`config.mk`:
```
export PLATFORM = ihp-sg13g2
export DESIGN_NAME = ball_handoff_sequencer
export DESIGN_NICKNAME = d
export VERILOG_FILES = /design/src/rtl/ball_handoff_sequencer.sv
export SDC_FILE = /design/constraint.sdc
export NUM_CORES = 1
export LEC_CHECK = 0
export CAP_MARGIN = 20
export CORE_ASPECT_RATIO = 1.2
export CORE_MARGIN = 22
export CORE_UTILIZATION = 45
export CTS_CLUSTER_DIAMETER = 30
export DETAILED_ROUTE_END_ITERATION = 16
export DONT_BUFFER_PORTS = 1
export GPL_TIMING_DRIVEN = 1
export PLACE_DENSITY = 0.66
export SYNTH_ARGS = -nofsm -noshare
export SYNTH_HDL_FRONTEND = slang
export SYNTH_SLANG_ARGS = --single-unit
```
`constraint.sdc`:
```
create_clock -name clk_25MHZ -period 1.05 [get_ports clk_25MHZ]
set_input_delay 0.105 -clock clk_25MHZ [delete_from_list [all_inputs] [get_ports clk_25MHZ]]
set_output_delay 0.105 -clock clk_25MHZ [all_outputs]
set_load 0.05 [all_outputs]
```
`src/rtl/ball_handoff_sequencer.sv`:
```
// rtl/ball_handoff_sequencer.sv - ball ownership handoff between two boards over an I2C link
// Serves, ships the exiting ball to the opponent, loads the returning ball and keeps score.
module ball_handoff_sequencer #(
  parameter int SCORE_MAX          = 5,
  parameter int TX_TIMEOUT         = 2_500_000,
  parameter int LOCAL_SERVES_FIRST = 1
) (
  input  logic       clk_25MHZ,
  input  logic       reset,
  input  logic       game_start,
  input  logic       ball_exit,
  input  logic       miss_detected,
  input  logic [9:0] ball_y_in,
  input  logic [7:0] ball_vy_in,
  input  logic [1:0] gravity_in,
  input  logic [7:0] speed_in,
  input  logic       is_i2c_master_done,
  input  logic       is_slave_done,
  input  logic [7:0] slv_reg0_y0,
  input  logic [7:0] slv_reg1_y1,
  input  logic [7:0] slv_reg2_Yspeed,
  input  logic [7:0] slv_reg3_gravity,
  input  logic [7:0] slv_reg4_ballspeed,
  input  logic [7:0] slv_reg5_win_flag,
  output logic       ball_send_trigger,
  output logic [7:0] tx_y0,
  output logic [7:0] tx_y1,
  output logic [7:0] tx_vy,
  output logic [7:0] tx_gravity,
  output logic [7:0] tx_speed,
  output logic [7:0] tx_flag,
  output logic       load_ball,
  output logic [9:0] load_y,
  output logic [7:0] load_vy,
  output logic [1:0] load_gravity,
  output logic [7:0] load_speed,
  output logic       ball_active,
  output logic       responsing_i2c,
  output logic [3:0] local_score,
  output logic [3:0] remote_score,
  output logic       game_over,
  output logic       is_you_win,
  output logic       timeout_err
);
  localparam int            CW       = $clog2(TX_TIMEOUT + 1);
  localparam logic [CW-1:0] TMO_LAST = CW'(TX_TIMEOUT - 1);
  localparam logic [3:0]    SMAX     = 4'(SCORE_MAX);

  typedef enum logic [2:0] {IDLE, LOCAL, SEND, WAIT_TX, REMOTE, LOAD, OVER} state_t;

  state_t        state_q, state_d;
  logic [CW-1:0] cnt_q, cnt_d;
  logic [7:0]    tx_y0_q, tx_y0_d, tx_y1_q, tx_y1_d, tx_vy_q, tx_vy_d;
  logic [7:0]    tx_gravity_q, tx_gravity_d, tx_speed_q, tx_speed_d, tx_flag_q, tx_flag_d;
  logic          load_ball_q, load_ball_d;
  logic [9:0]    load_y_q, load_y_d;
  logic [7:0]    load_vy_q, load_vy_d, load_speed_q, load_speed_d;
  logic [1:0]    load_gravity_q, load_gravity_d;
  logic          trig_q, trig_d, active_q, active_d, resp_q, resp_d, over_q, over_d;
  logic [3:0]    local_q, local_d, remote_q, remote_d, local_inc, remote_inc;
  logic          win_q, win_d, tmo_err_q, tmo_err_d, over_pend_q, over_pend_d;
  logic          serve;
  logic          unused_bits;

  assign unused_bits = ^{slv_reg1_y1[7:2], slv_reg3_gravity[7:2]};

  always_comb begin
    state_d        = state_q;
    cnt_d          = '0;
    tx_y0_d        = tx_y0_q;
    tx_y1_d        = tx_y1_q;
    tx_vy_d        = tx_vy_q;
    tx_gravity_d   = tx_gravity_q;
    tx_speed_d     = tx_speed_q;
    tx_flag_d      = tx_flag_q;
    load_ball_d    = 1'b0;
    load_y_d       = load_y_q;
    load_vy_d      = load_vy_q;
    load_gravity_d = load_gravity_q;
    load_speed_d   = load_speed_q;
    local_d        = local_q;
    remote_d       = remote_q;
    win_d          = win_q;
    tmo_err_d      = tmo_err_q;
    over_pend_d    = over_pend_q;
    serve          = 1'b0;
    local_inc      = (local_q >= SMAX) ? local_q : local_q + 4'd1;
    remote_inc     = (remote_q >= SMAX) ? remote_q : remote_q + 4'd1;

    case (state_q)
      IDLE, OVER: begin
        if (game_start) begin
          local_d     = '0;
          remote_d    = '0;
          win_d       = 1'b0;
          over_pend_d = 1'b0;
          if (LOCAL_SERVES_FIRST != 0) begin
            state_d = LOCAL;
            serve   = 1'b1;
          end else begin
            state_d = REMOTE;
          end
        end
      end
      LOCAL: begin
        // A miss ends the rally, so any exit pulse in the same cycle is stale.
        if (miss_detected) begin
          remote_d  = remote_inc;
          tx_flag_d = (remote_inc == SMAX) ? 8'h02 : 8'h01;
          state_d   = SEND;
        end else if (ball_exit) begin
          tx_y0_d      = ball_y_in[7:0];
          tx_y1_d      = {6'b0, ball_y_in[9:8]};
          tx_vy_d      = ball_vy_in;
          tx_gravity_d = {6'b0, gravity_in};
          tx_speed_d   = speed_in;
          tx_flag_d    = 8'h00;
          state_d      = SEND;
        end
      end
      SEND: state_d = WAIT_TX;
      WAIT_TX: begin
        if (is_i2c_master_done) begin
          if (tx_flag_q == 8'h02) begin
            state_d = OVER;
            win_d   = 1'b0;
          end else begin
            state_d = REMOTE;
          end
        end else if (cnt_q == TMO_LAST) begin
          tmo_err_d = 1'b1;
          state_d   = SEND;
        end else begin
          cnt_d = cnt_q + 1'b1;
        end
      end
      REMOTE: begin
        if (is_slave_done) begin
          state_d = LOAD;
          case (slv_reg5_win_flag)
            8'h01: begin
              local_d     = local_inc;
              over_pend_d = 1'b0;
              serve       = 1'b1;
            end
            8'h02: begin
              local_d     = local_inc;
              over_pend_d = 1'b1;
            end
            default: begin
              over_pend_d    = 1'b0;
              load_ball_d    = 1'b1;
              load_y_d       = {slv_reg1_y1[1:0], slv_reg0_y0};
              load_vy_d      = slv_reg2_Yspeed;
              load_gravity_d = slv_reg3_gravity[1:0];
              load_speed_d   = slv_reg4_ballspeed;
            end
          endcase
        end
      end
      LOAD: begin
        if (over_pend_q) begin
          state_d = OVER;
          win_d   = 1'b1;
        end else begin
          state_d = LOCAL;
        end
      end
      default: state_d = IDLE;
    endcase

    if (serve) begin
      load_ball_d    = 1'b1;
      load_y_d       = 10'd240;
      load_vy_d      = 8'd0;
      load_gravity_d = 2'd0;
      load_speed_d   = 8'd4;
    end

    // State-decoded outputs are computed from the next state so they are flops aligned with it.
    trig_d   = (state_d == SEND);
    active_d = (state_d == LOCAL);
    resp_d   = (state_d == LOAD);
    over_d   = (state_d == OVER);
  end

  always_ff @(posedge clk_25MHZ or negedge reset) begin
    if (!reset) begin
      state_q        <= IDLE;
      cnt_q          <= '0;
      tx_y0_q        <= '0;
      tx_y1_q        <= '0;
      tx_vy_q        <= '0;
      tx_gravity_q   <= '0;
      tx_speed_q     <= '0;
      tx_flag_q      <= '0;
      load_ball_q    <= 1'b0;
      load_y_q       <= '0;
      load_vy_q      <= '0;
      load_gravity_q <= '0;
      load_speed_q   <= '0;
      trig_q         <= 1'b0;
      active_q       <= 1'b0;
      resp_q         <= 1'b0;
      over_q         <= 1'b0;
      local_q        <= '0;
      remote_q       <= '0;
      win_q          <= 1'b0;
      tmo_err_q      <= 1'b0;
      over_pend_q    <= 1'b0;
    end else begin
      state_q        <= state_d;
      cnt_q          <= cnt_d;
      tx_y0_q        <= tx_y0_d;
      tx_y1_q        <= tx_y1_d;
      tx_vy_q        <= tx_vy_d;
      tx_gravity_q   <= tx_gravity_d;
      tx_speed_q     <= tx_speed_d;
      tx_flag_q      <= tx_flag_d;
      load_ball_q    <= load_ball_d;
      load_y_q       <= load_y_d;
      load_vy_q      <= load_vy_d;
      load_gravity_q <= load_gravity_d;
      load_speed_q   <= load_speed_d;
      trig_q         <= trig_d;
      active_q       <= active_d;
      resp_q         <= resp_d;
      over_q         <= over_d;
      local_q        <= local_d;
      remote_q       <= remote_d;
      win_q          <= win_d;
      tmo_err_q      <= tmo_err_d;
      over_pend_q    <= over_pend_d;
    end
  end

  assign ball_send_trigger = trig_q;
  assign tx_y0             = tx_y0_q;
  assign tx_y1             = tx_y1_q;
  assign tx_vy             = tx_vy_q;
  assign tx_gravity        = tx_gravity_q;
  assign tx_speed          = tx_speed_q;
  assign tx_flag           = tx_flag_q;
  assign load_ball         = load_ball_q;
  assign load_y            = load_y_q;
  assign load_vy           = load_vy_q;
  assign load_gravity      = load_gravity_q;
  assign load_speed        = load_speed_q;
  assign ball_active       = active_q;
  assign responsing_i2c    = resp_q;
  assign local_score       = local_q;
  assign remote_score      = remote_q;
  assign game_over         = over_q;
  assign is_you_win        = win_q;
  assign timeout_err       = tmo_err_q;
endmodule

```
==> results.md, run 1 <==
- Outcome: finished, violations left
- Violated checks: max-fanout violations, negative setup slack
- Antenna violations before repair: 0
- Synth unique cells: 29
- Period utilisation layout: 109%
- Largest fanout of any net on the critical path: 3
- Number of sinks driven by the clock tree: between 90 and 100
- Area growth from synthesis to layout: 45.1%
- Final Hold Vio Count: 0
- Core Area: 17300 µm²
- Cell chosen for the clock root: sg13g2_buf_8
- Number of synthesized register bits: between 90 and 100
- Crit Reg-Reg Startpoint: cnt_q[7]
- Highest-delay cell along the critical path: sg13g2_dfrbpq_2
- Synth warnings: 1
- Remaining Overflow, GRT: 0
- Chip Width: roughly 160 µm
- DRC viols: 0
- Data required time at the worst endpoint: between 1000 and 1500 ps
- List of cells traversed by the critical path: nand4_1, buf_2, nor4_2, buf_1, nand4_1, xor2_1, nor2_1
- CTS tree: built
- DIE HEIGHT: between 150 and 200 µm
- Antenna-violating nets left: 0
- Power density over cell area: 1380 nW/µm²
- Final wirelength: between 15000 and 20000 µm
- Floorplan die area: 31200 µm²
- Number of I/O port buffers: 0
- Final RePlAce weighted congestion: 0.596
- Max VDD drop: 0.0151 V
- Portion of the post-synthesis area used by sequential elements: 61.5%
- Critical path endpoint category: flop
- Overall via count from detail_route: around 3600
- Net count, final: around 690
- Max clock buf depth: 2
- Clock edge transition at the registers on the reported setup and hold paths: 30 ps
- HPWL after detailed placement: approximately 12000 µm
- Most common cell type on the critical path: sg13g2_nand4_1
- Relative max-transition margin: 84.3%
- Clock period minus final worst setup slack: 1140 ps
- Post-synth top area share: just over 60%
- Dominant cells by area after synthesis: sg13g2_dfrbpq_1 (62%), sg13g2_mux2_1 (6.9%), sg13g2_a22oi_1 (4.0%)
- Overall fraction of global-route tracks in use: under 10%
- Worst hold-check slack: 19.6 ps
- Number of instances in the synthesized netlist: approximately 400
- Cell area after layout: roughly 11000 µm²
- Unrepaired setup endpoints after global routing: true
- Final setup violation count: 50
- Setup TNS: -1650 ps
- Boundary pin count: between 150 and 200
- Number of placement rows: 38
- Initial cell density of the core: 45.6%
- Worst setup SP type: flop
- Cell Area, Synth: approximately 7900 µm²
- Final Slew Violations: 0
- Share of layout cells above drive strength 1: between 15 and 20%
- Number of CTS-inserted buffers: 17
- Post-layout utilization of the core: roughly two thirds
- Setup Crit Path Kind: flop to flop
- Number of detailed-routing iterations run before antenna repair: 4
- Achievable frequency: between 800 and 900 MHz
- Design Power: ~0.016 W
- Pins over their fanout limit: 5
- Number of well taps: 0
- DP Area: roughly 8700 µm²
- Source of the critical timing path: cnt_q[7]
- Largest net degree at the start of global routing: 100
- Via count of the first global-routing pass: roughly 3600
- Leak pwr: 483 nW
- Mean area per synthesized cell: 19.6 µm²
- Type of the most critical hold path: input pin to async pin
- Number of vias per cell after detailed routing: between 5 and 6
- Least setup slack across all paths after layout: -94.2 ps
- Total of max-cap violations: 0
- Number of antenna cells inserted: 0
- Worst endpoint data arrival time: ~1300 ps
- DRC violation total after the first TritonRoute iteration: about 250
- Setup Skew: about 3.5 ps
- Global-route wire length before repair: 26000 µm
- Post-synthesis cell type with the largest combined area: sg13g2_dfrbpq_1
- Worst-margin pin slew: between 300 and 400 ps
- CTS H-Tree Depth: 4
- WL per Instance: 29.3 µm
- Clock insertion delay at the later pin of the skew report: approximately 290 ps
- Slowest Stage Delay on Critical Path: 190 ps
[cell usage in the layout, fill, tap and decap left out, types with 2 or more instances in the layout]
master and n:
sg13g2_xor2_1 14, sg13g2_buf_16 27, sg13g2_mux2_1 30, sg13g2_nand2_2 3
sg13g2_a22oi_1 29, sg13g2_nor4_2 4, sg13g2_a21oi_2 3, sg13g2_dlygate4sd3_1 60
sg13g2_nor2_1 23, sg13g2_xnor2_1 7, sg13g2_nand2b_2 2, sg13g2_buf_1 86
sg13g2_nand3b_1 4, sg13g2_tielo 18, sg13g2_nand2b_1 7, sg13g2_dfrbpq_1 90
sg13g2_nand2_1 11, sg13g2_nor2_2 10, sg13g2_a21oi_1 7, sg13g2_buf_8 17
sg13g2_nor4_1 3, sg13g2_nor3_1 6, sg13g2_and4_1 3, sg13g2_nor2b_1 6
sg13g2_nor3_2 3, sg13g2_a21o_1 3, sg13g2_nand3_1 14, sg13g2_nand4_1 7
sg13g2_and2_1 4, sg13g2_nor2b_2 2, sg13g2_o21ai_1 11, sg13g2_buf_4 6
sg13g2_or2_1 2, sg13g2_inv_1 59, sg13g2_buf_2 16, sg13g2_dfrbpq_2 9
sg13g2_and3_1 5
[area by class of cell]
| class | count | area (µm²) |
|---|---|---|
| Inverter | 47 | 258 |
| Clock buffer | 17 | 749 |
| Tie cell | 18 | 131 |
| Sequential cell | 99 | 4870 |
| Timing Repair Buffer | 195 | 2710 |
| Clock inverter | 13 | 70.8 |
| Multi-Input combinational cell | 226 | 2650 |
| Fill cell | 741 | 5870 |
[worst paths after layout]
path,endpoint,slack [ps],cells after the start
setup reg to reg,cnt_q[18],-90,7
hold / removal,cnt_q[0],20,1
setup / recovery,cnt_q[18],-90,7
hold reg to reg,local_score[3],300,2
min in group clk_25MHZ,is_you_win,20,3
max in group asynchronous,load_ball,380,1
[flip-flops by register name, indices dropped and copies added, names as in the netlist, 2 cells and up]
name          count
cnt_q            22
load_y           10
load_speed        8
load_vy           8
tx_speed          8
tx_vy             8
tx_y0             8
local_score       4
remote_score      4
state_q           3
load_gravity      2
tx_flag           2
tx_gravity        2
tx_y1             2
[timing repair]
action	in CTS	in global routing
setup buffers	31	14
gates resized for setup	43	36
endpoints found under the setup margin	81	93
pin swaps	44	42
hold buffers	58	4
endpoints found under the hold margin	114	46
[cell usage after synthesis (all sizes together)]
master and number:
nand4 7, dfrbpq 99, or2 2, xnor2 7, mux2 30, and2 5, a21oi 10, nand3b 4
buf 30, nand2b 9, and4 4, or3 1, and3 5, a22oi 29, nor3 9, inv 47
o21ai 11, a21o 3, nor2b 8, nor4 7, nand3 14, xor2 14, tielo 1, nand2 14
nor2 33
[worst max-delay path, delay by kind of cell, from the launching register on]
family / cells / cell delay [ps]
buffers and inverters: 2 / 250
XOR/XNOR: 1 / 130
flip-flops: 1 / 190
AND/OR/NAND/NOR: 4 / 450
[per-layer routing]
| metal | GRT usage [%] | vias to the layer above | routed length [µm] |
|---|---|---|---|
| Metal4 | 0 | 2 | 518 |
| Metal3 | 11.7 | 97 | 7620 |
| Metal5 | 0 | - | 7 |
| Metal1 | - | 1824 | - |
| Metal2 | 19.5 | 1644 | 9870 |
[cell families (layout without fill, tap and decap cells)]
group,count (synthesis),in the layout,share of synthesized area [%]
and+or+nand+nor,122,122,14.3
DFF,99,99,61.5
buffers and inverters,77,272,6.38
AOI/OAI and AO/OA,53,53,6.89
muxes,30,30,6.91
xor gates and xnor gates,21,21,3.87
other,1,18,0.0921
[power breakdown]
group / total [W] / internal [W] / switching [W]
logic: 0.00345 / 0.00182 / 0.00163
clock network: 0.00343 / 0.00232 / 0.00111
registers: 0.00893 / 0.00681 / 0.00212
[stage by stage]
step | setup WS (ps) | cells
finish | -94.2 | 615
global route | -188 | 615
CTS | -80.4 | 606
detailed placement | -167 | 488
global placement | -103 | 488
floorplan | -37.1 | 420
Power figures use the tool's default switching activity.
==> inputs of run 2 (changes only) <==
CORE_MARGIN = 20   (was 22)
==> results.md, run 2 (same netlist as run 1, synthesis figures left out) <==
- Outcome: finished, violations left
- Violated checks: negative hold slack, max-fanout violations, negative setup slack
- Boundary pin count: between 150 and 200
- Total of max-cap violations: 0
- Internal portion of total power: 0.0110 W
- Achievable frequency: approximately 870 MHz
- Top register by number of flip-flops: cnt_q
- DIE HEIGHT: about 180 µm
- Number of detailed-routing iterations run before antenna repair: 4
- Commonest non-fill, non-tap cells in the layout: sg13g2_buf_1 (96), sg13g2_dfrbpq_1 (89), sg13g2_dlygate4sd3_1 (60)
- DRC violation total after the first TritonRoute iteration: 162
- Largest net degree at the start of global routing: 100
- Max clock buf depth: 2
- Worst endpoint data arrival time: 1320 ps
- Detail Route Metal4 WL: about 490 µm
- Number of vias per cell after detailed routing: around 5.8
- Unrepaired setup endpoints after global routing: true
- Highest metal used: Metal4
- Number of well taps: 0
- Combinational fraction of design power: a little under a quarter
- Worst setup SP type: flop
- Pins over their fanout limit: 2
- Largest fanout of any net on the critical path: 3
- Overall via count from detail_route: 3583
- Highest-delay cell along the critical path: sg13g2_dfrbpq_2
- List of cells traversed by the critical path: nand4_1, buf_4, buf_1, nor4_2, buf_2, nand3_1, xor2_1, nor2_1
- Number of stages on the worst setup path: 8
- Clock insertion delay at the later pin of the skew report: 290 ps
- Core Area: roughly 17000 µm²
- Cell chosen for the clock root: sg13g2_buf_8
- Net switching component of the power: roughly 0.0049 W
- Worst-margin pin slew: between 200 and 300 ps
- WL per Instance: 30.4 µm
- Antenna violations before repair: 0
- Floorplan die area: 29800 µm²
- Worst hold-check slack: -77.3 ps
- CTS tree: built
- Buffering stage count on the worst path with inverters included: 3
- Relative max-transition margin: about nine tenths
- Clock period minus final worst setup slack: 1140 ps
- Type of the most critical hold path: input pin to async pin
- Slowest Stage Delay on Critical Path: about 190 ps
- Overall fraction of global-route tracks in use: around 8.3%
- Net count, final: 694
- Non-filler cells in the finished layout: between 600 and 700
- Data required time at the worst endpoint: 1220 ps
- Detailed-routed wire length on Metal3: 7810 µm
- Cell family with the largest share of critical-path delay: simple AND/OR/NAND/NOR gates
- Global-route wire length before repair: approximately 27000 µm
- Number of flip-flops in the largest register: 22
- Worst R2R Setup Slack: -90 ps
- Area of combinational cells with multiple inputs: roughly 2600 µm²
- Critical path endpoint category: flop
- Most common cell after layout, fill and taps aside: sg13g2_buf_1
- DRC viols: 0
- Period utilisation layout: 109%
- Number of sinks driven by the clock tree: 99
- Remaining Overflow, GRT: 0
- Antenna-violating nets left: 0
- Source of the critical timing path: cnt_q[2]
- Register area: roughly 4900 µm²
- Clock edge transition at the registers on the reported setup and hold paths: approximately 30 ps
- Number of antenna cells inserted: 0
- Power density over cell area: 1390 nW/µm²
- Final Hold Vio Count: 60
- FF-to-FF path depth: 8
- HPWL after detailed placement: 12200 µm
- Share of layout cells above drive strength 1: around 16%
- Final RePlAce weighted congestion: a little under 0.6
- # placed instances: approximately 500
- Via count of the first global-routing pass: between 3000 and 4000
- FILL cells: between 700 and 800
- Final Slew Violations: 0
- Area growth from synthesis to layout: 45.1%
- Setup Skew: between 2 and 2.5 ps
- Number of placement rows: 37
- Clk network pwr share: a little over a fifth
- Post-route Metal2 wirelength: between 10000 and 15000 µm
- CTS H-Tree Depth: 4
- Seq pwr share: a little under three fifths
- Final setup violation count: 69
- Crit Reg-Reg Startpoint: cnt_q[2]
- Number of CTS-inserted buffers: 17
- Leak pwr: around 450 nW
- Initial cell density of the core: a little under half
- Chip Width: approximately 160 µm
- Number of I/O port buffers: 0
- Least setup slack across all paths after layout: -94.5 ps
- Max VDD drop: ~0.02 V
- Setup Crit Path Kind: flop to flop
- Switch share: a little under a third
- Final wirelength: ~19000 µm
-- run 2: cell types whose count changed in the layout (fill, tap and decap cells not counted), sizes merged --
cell / before / now
buf: 152 / 159
-- run 2: repair_timing --
| action | CTS | global route |
|---|---|---|
| cloned | 0 | 0 |
| pin swaps | 22 | 34 |
| gates resized for setup | 40 | 43 |
| endpoints found under the hold margin | 153 | 40 |
| setup buffers | 11 | 21 |
| setup endpoints to repair | 84 | 90 |
| hold buffers | 59 | 2 |
-- run 2: per-stage QoR --
step / cell area (µm²) / total power, W / utilization (%) / worst slack [ps] / setup TNS (ps)
final: 11400 / 0.0159 / 67.9 / -94.5 / -3400
after global routing: 11400 / 0.0165 / 67.9 / -190 / -9020
after CTS: 11000 / 0.0155 / 65.1 / -90.5 / -1270
after detailed placement: 8790 / 0.0115 / 52.2 / -129 / -5470
after global placement: 8790 / 0.0114 / 52.2 / -123 / -3890
after floorplan: 8070 / 0.0105 / - / -37.1 / -161
-- run 2: metal layers --
metal,vias up,GRT usage [%]
Metal2,1680,22.3
Metal1,1834,-
Metal4,0,0
Metal5,-,0
Metal3,69,12.1
-- run 2: layout make-up --
class	count	area share, %
clock inverter	13	0.619
clock buffer	17	6.55
sequential	99	42.6
tie	18	1.14
inverter	47	2.27
multi-input combinational	226	23.1
timing repair buffer	202	23.8
-- run 2: worst reg2reg max path, stage by stage, from the launching register on --
cell	delay, ps
sg13g2_dfrbpq_2	190
sg13g2_nand4_1	150
sg13g2_buf_4	120
sg13g2_buf_1	80
sg13g2_nor4_2	100
sg13g2_buf_2	120
sg13g2_nand3_1	90
sg13g2_xor2_1	120
sg13g2_nor2_1	70
-- run 2: power by group through the flow --
stage	combinational [W]	clock [W]	sequential, W
floorplan	0.00145	0	0.00905
global placement	0.00263	0	0.00878
detailed placement	0.00273	0	0.00877
CTS	0.00326	0.00349	0.00877
global route	0.00396	0.00364	0.00890
finish	0.00369	0.00346	0.00879
-- run 2: final timing paths --
kind	endpoint
setup reg to reg	cnt_q[13]
hold / removal	tx_speed[1]
max in group asynchronous	cnt_q[9]
min in group clk_25MHZ	over_pend_q
setup / recovery	cnt_q[13]
hold reg to reg	is_you_win
==> inputs of run 3 (changes only) <==
CORE_UTILIZATION = 55   (was 45)
PLACE_DENSITY = 0.78   (was 0.66)
==> results.md, run 3 (same netlist as run 1, synthesis figures left out) <==
- Worst-margin pin slew: approximately 280 ps
- Largest net degree at the start of global routing: 100
- Antenna violations before repair: 0
- Post-route Metal2 wirelength: between 10000 and 15000 µm
- Power density over cell area: roughly 1300 nW/µm²
- Unrepaired setup endpoints after global routing: true
- Share of layout cells above drive strength 1: between 10% and 20%
- Number of placement rows: 33
- Cell area after layout: around 11000 µm²
- Worst hold-check slack: -121 ps
- Floorplan die area: between 20000 and 30000 µm²
- Slowest Stage Delay on Critical Path: roughly 190 ps
- Most common cell after layout, fill and taps aside: sg13g2_dfrbpq_1
- Boundary pin count: 174
- Top register by number of flip-flops: cnt_q
- Worst setup SP type: flop
- Via count of the first global-routing pass: ~3600
- Detail Route Metal4 WL: about 950 µm
- Number of I/O port buffers: 0
- Pins over their fanout limit: 1
- Final wirelength: about 19000 µm
- Least setup slack across all paths after layout: -142 ps
- DIE HEIGHT: 171 µm
- Area growth from synthesis to layout: 36.8%
- CTS H-Tree Depth: 4
- Final setup violation count: 66
- Overall via count from detail_route: 3662
- Setup TNS: -2050 ps
- WL per Instance: 31.8 µm
- Violated checks: negative hold slack, max-fanout violations, negative setup slack
- Number of flip-flops in the largest register: 22
- DRC viols: 0
- Global-route wire length before repair: around 27000 µm
- Clock period minus final worst setup slack: between 1000 and 1500 ps
- Largest fanout of any net on the critical path: 4
- Post-layout utilization of the core: 79.4%
- Outcome: finished, violations left
- Critical path endpoint category: flop
- Number of CTS-inserted buffers: 17
- Overall fraction of global-route tracks in use: under 10%
- Chip Width: around 150 µm
- Setup Skew: between 3 and 4 ps
- Design Power: around 0.014 W
- Setup Crit Path Kind: flop to flop
- Number of well taps: 0
- Number of antenna cells inserted: 0
- Max clock buf depth: 2
- Clock insertion delay at the later pin of the skew report: 330 ps
- List of cells traversed by the critical path: nand4_1, buf_4, nor4_2, buf_2, buf_2, nand2_2, xor2_1, nor2_1
- Hold-fix buffer count after cts: 62
- Data required time at the worst endpoint: 1240 ps
- Cell chosen for the clock root: sg13g2_buf_4
- Worst endpoint data arrival time: between 1000 and 1500 ps
- Remaining Overflow, GRT: 0
- Final RePlAce weighted congestion: 0.612
- Relative max-transition margin: about nine tenths
- Initial cell density of the core: just under 60%
- DRC violation total after the first TritonRoute iteration: 253
- Most common cell type on the critical path: sg13g2_buf_2
- Max VDD drop: around 0.017 V
- Number of sinks driven by the clock tree: 99
- Core Area: approximately 14000 µm²
- DP Area: 8590 µm²
- Number of vias per cell after detailed routing: between 6 and 7
- Antenna-violating nets left: 0
- Final Slew Violations: 0
- Net count, final: 672
- Achievable frequency: approximately 840 MHz
- Clock edge transition at the registers on the reported setup and hold paths: around 40 ps
- Worst setup slack after placement: -106 ps
- HPWL after detailed placement: 12000 µm
- Detailed-routed wire length on Metal3: between 6000 and 7000 µm
- CTS tree: built
- Period utilisation layout: 114%
- Highest-delay cell along the critical path: sg13g2_dfrbpq_1
- FILL cells: between 400 and 500
- Total of max-cap violations: 0
- Type of the most critical hold path: input pin to async pin
- Number of detailed-routing iterations run before antenna repair: 4
- Final Hold Vio Count: between 90 and 100
- Commonest non-fill, non-tap cells in the layout: sg13g2_dfrbpq_1 (89), sg13g2_buf_1 (78), sg13g2_dlygate4sd3_1 (62)
- Leak pwr: 288 nW
[run 3: cell types whose count changed in the layout (fill, tap and decap cells not counted), moves of 2 or more]
cell / change
sg13g2_buf_1: -18
sg13g2_buf_16: -17
sg13g2_buf_8: +9
sg13g2_buf_2: +2
sg13g2_dlygate4sd3_1: +2
sg13g2_inv_1: +2
sg13g2_inv_2: -2
[run 3: layer usage]
layer | up-vias | global-route usage [%] | share of wire, %
Metal1 | 1791 | - | -
Metal2 | 1734 | 29.4 | 59
Metal3 | 133 | 12.6 | 36
Metal4 | 4 | 0 | 5.0
Metal5 | - | 0 | 0.14
[run 3: worst max-delay path: cells and delay by family (launching register included)]
kind | cells | cell delay, ps
flops | 1 | 190
buf+inv | 3 | 340
xor+xnor | 1 | 110
simple gates | 4 | 400
[run 3: worst paths after layout]
| path | start | end | slack [ps] | cells past startpoint |
|---|---|---|---|---|
| setup / recovery | cnt_q[3] | cnt_q[16] | -140 | 8 |
| hold / removal | reset | tx_vy[5] | -120 | 0 |
| setup reg to reg | cnt_q[3] | cnt_q[16] | -140 | 8 |
| hold reg to reg | local_score[3] | local_score[3] | 310 | 2 |
| max in group asynchronous | reset | is_you_win | 1080 | 0 |
| min in group clk_25MHZ | slv_reg5_win_flag[0] | over_pend_q | 30 | 4 |
[run 3: cell type report]
class / instances / area [µm²] / share of cell area [%]
Inverter: 47 / 256 / 2.37
Multi-Input combinational cell: 226 / 2630 / 24.4
Clock buffer: 17 / 392 / 3.63
Timing Repair Buffer: 180 / 2440 / 22.6
Clock inverter: 13 / 70.8 / 0.656
Tie cell: 18 / 131 / 1.21
Sequential cell: 99 / 4870 / 45.1
[run 3: through the flow]
| stage | cells | hold slack [ps] |
|---|---|---|
| floorplan | 420 | 202 |
| global placement | 482 | 204 |
| detailed placement | 482 | 221 |
| CTS | 585 | -111 |
| global route | 600 | -130 |
| finish | 600 | -121 |
[run 3: timing repair]
| item | 4_1_cts | 5_1_grt |
|---|---|---|
| setup endpoints to repair | 81 | 84 |
| endpoints found under the hold margin | 167 | 56 |
| resized for setup | 25 | 42 |
| setup buffers | 11 | 15 |
| pin swaps | 19 | 28 |
[run 3: where the power goes]
part | internal [W] | switching, W
Combinational | 0.00166 | 0.00161
Clock | 0.00118 | 0.000938
Sequential | 0.00680 | 0.00212
Total | 0.00965 | 0.00466
